$ cat src/rtl/nwrite_tx_engine.sv
// nwrite_tx_engine: reads local memory over AXI4 and emits SRIO NWRITE packets on the ireq stream
module nwrite_tx_engine #(
  parameter int unsigned MAX_PKT_BYTES = 256,
  parameter logic [1:0]  PRIO          = 2'b01,
  parameter logic        CRF           = 1'b0
) (
  input  logic        aclk,
  input  logic        areset,
  input  logic        cmd_valid,
  output logic        cmd_ready,
  input  logic [31:0] cmd_src_addr,
  input  logic [31:0] cmd_dst_addr,
  input  logic [15:0] cmd_len,
  input  logic [15:0] src_id,
  input  logic [15:0] dest_id,
  output logic        busy,
  output logic        done,
  output logic        err,
  output logic [31:0] m_axi_araddr,
  output logic [7:0]  m_axi_arlen,
  output logic [2:0]  m_axi_arsize,
  output logic [1:0]  m_axi_arburst,
  output logic        m_axi_arvalid,
  input  logic        m_axi_arready,
  input  logic [63:0] m_axi_rdata,
  input  logic [1:0]  m_axi_rresp,
  input  logic        m_axi_rlast,
  input  logic        m_axi_rvalid,
  output logic        m_axi_rready,
  output logic [63:0] m_axis_ireq_tdata,
  output logic [7:0]  m_axis_ireq_tkeep,
  output logic        m_axis_ireq_tlast,
  output logic [31:0] m_axis_ireq_tuser,
  output logic        m_axis_ireq_tvalid,
  input  logic        m_axis_ireq_tready
);
  typedef enum logic [2:0] {IDLE, CALC, AR, HDR, DATA} state_t;
  state_t      state_q, state_d;
  logic [31:0] src_q, src_d, dst_q, dst_d, ids_q, ids_d;
  logic [16:0] rem_q, rem_d, pkt_q, pkt_d, room, cap;
  logic [7:0]  tid_q, tid_d;
  logic        err_q, err_d, done_q, done_d;
  logic        accept, beat;
  logic [63:0] swp;
  assign cmd_ready = (state_q == IDLE) & ~areset;
  assign accept    = cmd_valid & cmd_ready;
  assign beat      = (state_q == DATA) & m_axi_rvalid & m_axis_ireq_tready;
  // bytes left before the next local 4 KB boundary
  assign room = 17'd4096 - {5'd0, src_q[11:0]};
  assign cap  = rem_q < 17'(MAX_PKT_BYTES) ? rem_q : 17'(MAX_PKT_BYTES);
  for (genvar g = 0; g < 8; g++) begin : g_swap
    assign swp[8*g +: 8] = m_axi_rdata[56-8*g +: 8];
  end
  always_comb begin
    state_d = state_q;
    src_d   = src_q;
    dst_d   = dst_q;
    ids_d   = ids_q;
    rem_d   = rem_q;
    pkt_d   = pkt_q;
    tid_d   = tid_q;
    err_d   = err_q;
    done_d  = 1'b0;
    case (state_q)
      IDLE: if (accept) begin
        src_d   = cmd_src_addr & ~32'h7;
        dst_d   = cmd_dst_addr & ~32'h7;
        rem_d   = {1'b0, cmd_len | 16'h7} + 17'd1;
        ids_d   = {src_id, dest_id};
        err_d   = 1'b0;
        state_d = CALC;
      end
      CALC: begin
        pkt_d   = room < cap ? room : cap;
        state_d = AR;
      end
      AR:   state_d = m_axi_arready ? HDR : AR;
      HDR:  if (m_axis_ireq_tready) begin
        tid_d   = tid_q + 8'd1;
        state_d = DATA;
      end
      DATA: if (beat) begin
        err_d = err_q | (|m_axi_rresp);
        if (m_axi_rlast) begin
          src_d   = src_q + {15'd0, pkt_q};
          dst_d   = dst_q + {15'd0, pkt_q};
          rem_d   = rem_q - pkt_q;
          done_d  = rem_q == pkt_q;
          state_d = rem_q == pkt_q ? IDLE : CALC;
        end
      end
      default: state_d = IDLE;
    endcase
  end
  always_ff @(posedge aclk) begin
    if (areset) begin
      state_q <= IDLE;
      src_q   <= '0;
      dst_q   <= '0;
      ids_q   <= '0;
      rem_q   <= '0;
      pkt_q   <= '0;
      tid_q   <= '0;
      err_q   <= 1'b0;
      done_q  <= 1'b0;
    end else begin
      state_q <= state_d;
      src_q   <= src_d;
      dst_q   <= dst_d;
      ids_q   <= ids_d;
      rem_q   <= rem_d;
      pkt_q   <= pkt_d;
      tid_q   <= tid_d;
      err_q   <= err_d;
      done_q  <= done_d;
    end
  end
  assign busy               = state_q != IDLE;
  assign done               = done_q;
  assign err                = err_q;
  assign m_axi_araddr       = src_q;
  assign m_axi_arlen        = pkt_q[10:3] - 8'd1;
  assign m_axi_arsize       = 3'b011;
  assign m_axi_arburst      = 2'b01;
  assign m_axi_arvalid      = state_q == AR;
  assign m_axi_rready       = (state_q == DATA) & m_axis_ireq_tready;
  assign m_axis_ireq_tvalid = (state_q == HDR) | ((state_q == DATA) & m_axi_rvalid);
  assign m_axis_ireq_tdata  = state_q == HDR ?
    {tid_q, 8'h54, PRIO, CRF, 1'b0, pkt_q[7:0] - 8'd1, 4'h0, dst_q} : swp;
  assign m_axis_ireq_tkeep  = 8'hFF;
  assign m_axis_ireq_tlast  = (state_q == DATA) & m_axi_rlast;
  assign m_axis_ireq_tuser  = ids_q;
endmodule

$ cat config.mk
export PLATFORM = ihp-sg13g2
export DESIGN_NAME = nwrite_tx_engine
export DESIGN_NICKNAME = d
export VERILOG_FILES = /design/src/rtl/nwrite_tx_engine.sv
export SDC_FILE = /design/constraint.sdc
export NUM_CORES = 1
export LEC_CHECK = 0
export BUFFER_PORTS_ARGS = -buffer_cell sg13g2_buf_2
export CAP_MARGIN = 30
export CORE_MARGIN = 22
export CORE_UTILIZATION = 54
export DETAILED_ROUTE_END_ITERATION = 10
export PLACE_DENSITY = 0.83
export SKIP_LAST_GASP = 1
export SYNTH_ARGS = -nofsm -noshare
export SYNTH_HDL_FRONTEND = slang
export SYNTH_SLANG_ARGS = --single-unit
$ cat constraint.sdc
create_clock -name aclk -period 1.93 [get_ports aclk]
set_clock_uncertainty 0.1 [all_clocks]
set_input_delay 0.193 -clock aclk [delete_from_list [all_inputs] [get_ports aclk]]
set_output_delay 0.193 -clock aclk [all_outputs]
set_load 0.005 [all_outputs]
==> metrics.yaml, run 1 <==
sta:
  slew_headroom_pct: 85.07
  setup_viol: 1
  drv_slew: 0
  worstMarginPinSlew_ps: 374.4
  fmax_mhz: 517.1
  drv_fanout: 1
  setup_slack_ps: -3.703
  finalHoldViolations: 0
  period_needed_ps: 1934
  tns_ps: -3.703
  finalCritPeriodShare_pct: 100.2
  rsz0062_at_grt: "yes"
layout:
  synthToLayoutAreaGrowth_pct: 40.99
  instances_no_fill: 2029
  fill_cells: 1382
  final_nets: 2209
  drive_above_1_share_pct: 22.62
  n_antenna_cell: 0
detailed_routing:
  drt-metal2-wl_mm: 29.91
  num_vias: 12630
  drc: 0
  ant_nets: 0
  metal4_length_mm: 6.119
  finalWirelength_mm: 58.75
  first_iter_violations: 1194
  wire_per_inst_um: 28.96
  drt_first_pass_iters: 5
  viasPerCell: 6.225
  wl_metal3_mm: 22.67
floorplan:
  core-area_um2: 33180
  start_util_pct: 54.75
  die_h_um: 227.4
  row_count: 48
  tap_cells: 0
  die-area_um2: 51720
  io_pins: 342
  die_w_um: 227.4
worst_hold_path:
  min_path_type: "in -> reg"
logic_synthesis:
  synth.distinct_cells: 38
  synth_comb_area_leader: "simple AND/OR/NAND/NOR gates"
  syn_inst: 1339
  syn_avg_cell_area_um2: 13.57
  yosys_warnings: 1
  synth.area.top_cells: "dfrbpq_1 (36%), o21ai_1 (8.7%), nand2_1 (6.1%), nor2_1 (5.0%), a21oi_1 (4.7%)"
  synth_simple_gate_area_share_pct: 25.25
  synth_xor_area_share_pct: 5.194
  synth.top_cell.area_share_pct: 36.41
  synth-seq-cells: 135
  synthTopCellsByCount: "o21ai_1 (175), nand2_1 (153), dfrbpq_1 (135)"
  synth_compound_area_share_pct: 20.42
  synth_flop_cell: "dfrbpq_1"
  synth.most_common_cell: "o21ai_1"
  yosysTopAreaCell: "dfrbpq_1"
  synth.mux.area_fraction_pct: 4.095
  synth.cell_area_um2: 18170
  seq_area_frac_synth_pct: 36.41
global_route:
  antenna_found_initial: 0
  grt-ovfl-total: 0
  track_usage_pct: 14.34
  grt_max_degree: 17
  grt_pass1_vias: 11510
  grt_first_pass_wirelength_mm: 84.93
setup_path:
  arrival_ps: 2060
  worstSetupEndpoint: "m_axi_araddr[27]"
  r2r_cells: 12
  start_kind: "register"
  crit_start: "pkt_q[0]"
  critPathRequiredTime_ps: 2060
  reg2reg_slack_ps: -4
  worstPathMaxFanout: 4
  rr_endpoint: "m_axi_araddr[27]"
  crit_path_end_kind: "register"
  critical_path_class: "reg -> reg"
  r2r_start: "pkt_q[0]"
placed_design:
  placed_cells: 1871
  dp_hpwl_mm: 42.62
  portBuffers: 319
  place_congestion: 0.6076
power:
  p_leak_nw: 681.9
  comb_power_share_pct: 29.7
  clock_power_share_pct: 30.7
  seq_power_share_pct: 39.6
  p_switching_mw: 3.339
  switching_share_pct: 28.58
  peakVddDrop_mv: 17.55
  internal-power_mw: 8.341
  power_density_nw_per_um2: 456.0
job:
  drv_cap: 0
clocking:
  clk_latency_ps: 370
  path_clk_slew_ps: 30
  htree_levels: 5
  cts_made_buffers: 49
  clockBufferDepth: 3
  cts_root_buffer: "buf_8"
  cts_sinks: 135
  cts_tree: "done"
status:
  violations: "max-fanout violations, negative setup slack"
  status: "finished with violations"
-- power by group through the flow --
| stage | clock (mW) | sequential, mW | combinational, mW |
|---|---|---|---|
| 2_1_floorplan | 0 | 4.50 | 1.99 |
| 3_3_place_gp | 0 | 4.61 | 3.04 |
| 3_5_place_dp | 0 | 4.63 | 3.14 |
| 4_1_cts | 3.56 | 4.60 | 3.28 |
| 5_1_grt | 3.74 | 4.66 | 3.74 |
| 6_report | 3.58 | 4.63 | 3.47 |
-- timing repair --
action / CTS / global route
hold buffers: 71 / 2
pin swaps: 3 / 29
gates resized for setup: 9 / 38
setup buffers: 5 / 24
hold endpoints to repair: 70 / 2
setup endpoints to repair: 30 / 109
-- critical path: stages (launching register included) --
cell,delay (ps)
dfrbpq_2,200
nand2_2,70
o21ai_1,190
nand3_1,130
a221oi_1,150
buf_2,130
o21ai_1,60
buf_4,100
a21oi_2,130
buf_2,130
and4_1,170
o21ai_1,70
a221oi_1,150
-- how the worst min path moves through the flow --
stage	startpoint	endpoint	cells past startpoint	slack [ps]
2_1_floorplan	err	err	2	170
3_3_place_gp	err	err	2	170
3_5_place_dp	m_axis_ireq_tuser[25]	m_axis_ireq_tuser[25]	2	180
4_1_cts	cmd_dst_addr[28]	dst_q[28]	4	3
5_1_grt	cmd_dst_addr[24]	dst_q[24]	4	4
6_report	cmd_dst_addr[28]	dst_q[28]	4	20
-- registers in the layout, indices dropped and copies added (netlist names) --
| register | cells |
|---|---|
| m_axi_araddr | 32 |
| done | 1 |
| pkt_q | 9 |
| rem_q | 17 |
| state_q | 3 |
| m_axis_ireq_tuser | 32 |
| dst_q | 32 |
| err | 1 |
| tid_q | 8 |
-- layout by cell type (no fill, tap or decap), drive strengths merged, types with 26 or more instances in the layout --
| cell | Yosys | final |
|---|---|---|
| nand2b | 26 | 26 |
| a22oi | 36 | 36 |
| buf | 148 | 612 |
| a21oi | 96 | 96 |
| dfrbpq | 135 | 135 |
| inv | 47 | 54 |
| mux2 | 41 | 41 |
| nor3 | 38 | 38 |
| and2 | 48 | 48 |
| nor2 | 130 | 130 |
| nand2 | 154 | 154 |
| a221oi | 37 | 37 |
| dlygate4sd3 | 0 | 73 |
| xnor2 | 45 | 45 |
| nand3 | 46 | 46 |
| tiehi | 1 | 146 |
| o21ai | 175 | 175 |
-- kinds of logic (layout without fill, tap and decap cells) --
group	count (synthesis)	count (layout)
xor gates and xnor gates	65	65
other	2	148
buffers and inverters	195	739
muxes	41	41
and+or+nand+nor	532	532
AOI/OAI and AO/OA	369	369
DFF	135	135
-- layer usage --
metal | GRT usage (%) | part of all wire, % | vias to the layer above
Metal2 | 38.77 | 51 | 5811
Metal3 | 19.77 | 39 | 856
Metal1 | - | - | 5951
Metal4 | 1.181 | 10 | 12
Metal5 | 0 | 0.087 | -
-- area by class of cell --
| type | count | area (um2) | share of cell area (%) |
|---|---|---|---|
| Clock buffer | 49 | 1504 | 5.872 |
| Clock inverter | 7 | 38.10 | 0.1488 |
| Inverter | 47 | 257.6 | 1.006 |
| Multi-Input combinational cell | 1007 | 10080 | 39.36 |
| Sequential cell | 135 | 6632 | 25.89 |
| Tie cell | 148 | 1074 | 4.194 |
| Timing Repair Buffer | 636 | 6026 | 23.52 |
-- stage by stage --
stage / cell area [um2] / total power [mW] / worst slack (ps) / hold slack [ps] / utilization, %
final: 25610 / 11.68 / -3.703 / 24.39 / 77.19
after global routing: 25610 / 12.14 / -87.05 / 4.305 / 77.19
after detailed placement: 22490 / 7.765 / -91.25 / 184.6 / 67.77
after CTS: 25250 / 11.44 / -38.77 / 2.831 / 76.10
after global placement: 22490 / 7.651 / -63.82 / 174.0 / 67.77
after floorplan: 19230 / 6.490 / 169.7 / 170.9 / -
Note: power is estimated with default switching activity, not from simulation.
==> inputs of run 2 (changes only) <==
CORE_UTILIZATION = 40   (was 54)
PLACE_DENSITY = unset   (was 0.83)
==> metrics.yaml, run 2 (synthesis gave the netlist of run 1 again) <==
setup_path:
  critical_path_class: "reg -> reg"
  worstPathMaxFanout: 7
  critPathRequiredTime_ps: 2070
  crit_path_end_kind: "register"
  start_kind: "register"
  r2r_cells: 12
  arrival_ps: 2050
  rr_endpoint: "m_axi_araddr[17]"
  r2r_start: "pkt_q[1]"
  reg2reg_slack_ps: 20
global_route:
  grt-ovfl-total: 0
  grt_max_degree: 17
  track_usage_pct: 10.76
  grt_pass1_vias: 11510
  grt_first_pass_wirelength_mm: 81.37
  antenna_found_initial: 0
layout:
  synthToLayoutAreaGrowth_pct: 41.39
  final_cell_mix: "buf_2 (352), buf_1 (194), o21ai_1 (175)"
  layout.cells.most_common: "buf_2"
  post-route-util_pct: 57.07
  finalInstanceArea_um2: 25690
  instances_no_fill: 2032
  drive_above_1_share_pct: 22.29
  final_nets: 2212
  n_antenna_cell: 0
detailed_routing:
  topRoutingLayerUsed: "Metal4"
  viasPerCell: 5.774
  drt-metal2-wl_mm: 29.78
  finalWirelength_mm: 55.56
  drc: 0
  metal4_length_mm: 2.874
  drt_first_pass_iters: 4
  wl_metal3_mm: 22.91
  num_vias: 11730
  ant_nets: 0
  first_iter_violations: 647
  wire_per_inst_um: 27.34
floorplan:
  io_pins: 342
  die_h_um: 257.1
  start_util_pct: 40.36
  die-area_um2: 66110
  tap_cells: 0
  core-area_um2: 45010
  row_count: 56
  die_w_um: 257.1
clocking:
  cts_root_buffer: "buf_8"
  clk_latency_ps: 370
  cts_sinks: 135
  clockBufferDepth: 3
  cts_made_buffers: 49
  cts_tree: "done"
  path_clk_slew_ps: 20
  htree_levels: 5
placed_design:
  portBuffers: 319
  place_area_um2: 22470
  post-place-ws_ps: -39.80
  place_congestion: 0.5804
  placed_cells: 1864
  dp_hpwl_mm: 43.49
sta:
  fmax_mhz: 524.1
  finalHoldViolations: 0
  holdWs_ps: 20.63
  tns_ps: 0
  worstMarginPinSlew_ps: 380.3
  period_needed_ps: 1908
  drv_slew: 0
  drv_fanout: 1
  slew_headroom_pct: 84.83
  rsz0062_at_grt: "yes"
  setup_slack_ps: 21.87
  finalCritPeriodShare_pct: 98.87
  setup_viol: 0
power:
  p_leak_nw: 1368
  power_density_nw_per_um2: 450.5
  peakVddDrop_mv: 4.783
  totalPowerFinal_mw: 11.57
worst_hold_path:
  min_path_type: "in -> reg"
  hold_path_depth: 3
  min_from: "cmd_dst_addr[11]"
  worstHoldEndpoint: "dst_q[11]"
job:
  drv_cap: 0
status:
  violations: "max-fanout violations"
  status: "finished with violations"
run 2: cell count changes in the layout (fill, tap and decap cells not counted), sizes merged:
| cell | before | now |
|---|---|---|
| dlygate4sd3 | 73 | 79 |
| buf | 612 | 609 |
run 2: where the power goes:
group	switching (mW)	internal (mW)
logic	1.88	1.52
registers	0.253	4.35
clock network	1.10	2.47
run 2: how the worst max path moves through the flow:
stage	slack, ps	to	cells after the start	startpoint
finish	20	m_axi_araddr[17]	12	pkt_q[1]
global route	-100	dst_q[3]	19	pkt_q[1]
CTS	9	m_axis_ireq_tdata[3]	8	state_q[2]
detailed placement	-40	m_axi_araddr[17]	11	pkt_q[1]
global placement	-10	m_axi_araddr[17]	11	pkt_q[1]
floorplan	170	pkt_q[1]	10	rem_q[12]
run 2: metal layers:
| layer | up-vias | GRT usage [%] |
|---|---|---|
| Metal4 | 0 | 0.4251 |
| Metal3 | 378 | 16.44 |
| Metal1 | 5965 | - |
| Metal5 | - | 0 |
| Metal2 | 5389 | 27.40 |
run 2: timing repair:
action / CTS / global route
setup endpoints to repair: 52 / 76
setup buffers: 1 / 32
pin swaps: 1 / 26
hold buffers: 78 / 1
resized for setup: 11 / 33
hold endpoints to repair: 77 / 1
run 2: critical path, stage by stage (launching register included):
cell and delay, ps:
dfrbpq_2 220, nor2_2 50, o21ai_1 160, nand3_1 150
a221oi_1 180, buf_2 130, o21ai_1 80, buf_4 110
a21oi_2 130, buf_8 130, nand4_1 120, a221oi_1 180
nor2_1 50
run 2: final cells by class:
type                    count  area [um2]
multi-input cells        1007       10040
flip-flops and latches    135        6632
fillers                  2561       19330
clock buffers              49        1504
inverters                  47       257.6
repair buffers            639        6140
clock inverters             7       38.10
tie cells                 148        1074
==> inputs of run 3 (changes only) <==
CORE_UTILIZATION = 45   (was 40)
PLACE_DENSITY = 0.71   (was unset)
==> metrics.yaml, run 3 (synthesis gave the netlist of run 1 again) <==
placed_design:
  portBuffers: 319
  place_congestion: 0.5828
  dp_hpwl_mm: 42.76
setup_path:
  crit_path_max_incr_delay_ps: 200
  r2r_start: "m_axi_araddr[0]"
  worstPathMaxFanout: 4
  crit_path_end_kind: "register"
  rr_endpoint: "m_axi_araddr[2]"
  r2r_cells: 19
  cp_cell_sequence: "nand2_2 > buf_1 > buf_1 > buf_1 > buf_1 > buf_1 > buf_1 > buf_1 > buf_1 > buf_1 > buf_1 > buf_1 > buf_1 > buf_1 > buf_1 > a21oi_1 > xor2_1 > nand3b_1 > a21oi_1"
  crit_slowest_cell: "dfrbpq_2"
  start_kind: "register"
  cpMostUsedCell: "buf_1"
  crit_buf_inv: 14
  critPathRequiredTime_ps: 2070
  arrival_ps: 2080
  critical_path_class: "reg -> reg"
  cp.depth: 19
  crit_family: "buffers and inverters"
  reg2reg_slack_ps: -5
layout:
  fill_cells: 2045
  synthToLayoutAreaGrowth_pct: 42.13
  layout.cells.most_common: "buf_2"
  seqCellArea_um2: 6632
  final_nets: 2235
  drive_above_1_share_pct: 22.34
  multiInputGateArea_um2: 10060
  final_cell_mix: "buf_2 (355), buf_1 (219), o21ai_1 (175)"
  n_antenna_cell: 0
detailed_routing:
  finalWirelength_mm: 55.78
  drc: 0
  drt_first_pass_iters: 5
  ant_nets: 0
  wire_per_inst_um: 27.15
  viasPerCell: 5.857
  first_iter_violations: 736
  num_vias: 12040
floorplan:
  io_pins: 342
  die-area_um2: 59990
  core-area_um2: 39440
  row_count: 52
  die_h_um: 244.9
  tap_cells: 0
  start_util_pct: 46.07
  die_w_um: 244.9
sta:
  period_needed_ps: 1935
  finalCritPeriodShare_pct: 100.3
  fmax_mhz: 516.8
  setup_viol: 1
  drv_fanout: 1
  holdWs_ps: 26.50
  drv_slew: 0
  tns_ps: -5.063
  slew_headroom_pct: 85.14
  finalHoldViolations: 0
  setup_slack_ps: -5.063
  rsz0062_at_grt: "yes"
  worstMarginPinSlew_ps: 372.6
clocking:
  cts_made_buffers: 49
  path_clk_slew_ps: 30
  clk_latency_ps: 370
  clockBufferDepth: 3
  cts_root_buffer: "buf_8"
  cts_sinks: 135
  htree_levels: 5
  cts_tree: "done"
global_route:
  antenna_found_initial: 0
  grt_first_pass_wirelength_mm: 83.04
  grt_pass1_vias: 11550
  grt-ovfl-total: 0
  grt_max_degree: 17
  track_usage_pct: 11.75
power:
  switching_share_pct: 27.92
  comb_power_share_pct: 29.6
  p_leak_nw: 1027
  p_switching_mw: 3.241
  power_density_nw_per_um2: 449.6
  internal-power_mw: 8.366
  seq_power_share_pct: 39.7
  clock_power_share_pct: 30.7
  peakVddDrop_mv: 17.90
job:
  drv_cap: 0
worst_hold_path:
  hold_path_depth: 4
  min_from: "cmd_src_addr[6]"
  min_path_type: "in -> reg"
  worstHoldEndpoint: "m_axi_araddr[6]"
status:
  violations: "max-fanout violations, negative setup slack"
  status: "finished with violations"
==> run 3: cell type report <==
class	instances	share of cell area [%]
inverter	47	0.9908
multi-input combinational	1007	38.95
sequential	135	25.68
clock inverter	7	0.1476
timing repair buffer	662	24.24
tie	148	4.160
clock buffer	49	5.825
==> run 3: worst max path at each step <==
| stage | from | to | slack [ps] |
|---|---|---|---|
| global placement | cmd_valid | m_axis_ireq_tuser[29] | -10 |
| floorplan | rem_q[12] | pkt_q[1] | 170 |
| global route | m_axi_araddr[0] | m_axi_araddr[2] | -110 |
| finish | m_axi_araddr[0] | m_axi_araddr[2] | -5 |
| detailed placement | pkt_q[2] | dst_q[31] | -50 |
| CTS | pkt_q[5] | m_axis_ireq_tdata[43] | -3 |
==> run 3: worst reg2reg max path, stage delays in order (launching register included) <==
cell and delay (ps):
dfrbpq_2 200, nand2_2 70, buf_1 80, buf_1 80
buf_1 80, buf_1 70, buf_1 70, buf_1 60
buf_1 60, buf_1 60, buf_1 60, buf_1 60
buf_1 70, buf_1 70, buf_1 70, buf_1 70
a21oi_1 100, xor2_1 170, nand3b_1 110, a21oi_1 80
==> run 3: per-stage QoR <==
stage	cells	worst slack (ps)	util, %	instance area [um2]	power [mW]
floorplan	1485	169.7	-	19230	6.490
global placement	1875	-11.50	57.07	22510	7.681
detailed placement	1875	-52.44	57.07	22510	7.757
CTS	2012	-2.747	64.29	25350	11.44
global route	2055	-113.4	65.47	25820	12.11
finish	2055	-5.063	65.47	25820	11.61
==> run 3: layer usage <==
layer | track usage, % | vias to the layer above | wire [um]
Metal2 | 30.98 | 5559 | 30370
Metal4 | 0.6019 | 5 | 3028
Metal3 | 17.01 | 470 | 22370
Metal1 | - | 6002 | -
Metal5 | 0 | - | 20
==> run 3: power groups by stage <==
stage	clock, mW	combinational [mW]	sequential (mW)
2_1_floorplan	0	1.99	4.50
3_3_place_gp	0	3.07	4.61
3_5_place_dp	0	3.13	4.62
4_1_cts	3.57	3.27	4.60
5_1_grt	3.71	3.76	4.64
6_report	3.56	3.44	4.61
==> run 3: repair_timing <==
item                       4_1_cts  5_1_grt
pin swaps                        4       30
hold buffers                    75        0
resized for setup               11       38
setup endpoints to repair       30      120
hold endpoints to repair        74        0
setup buffers                    6       45
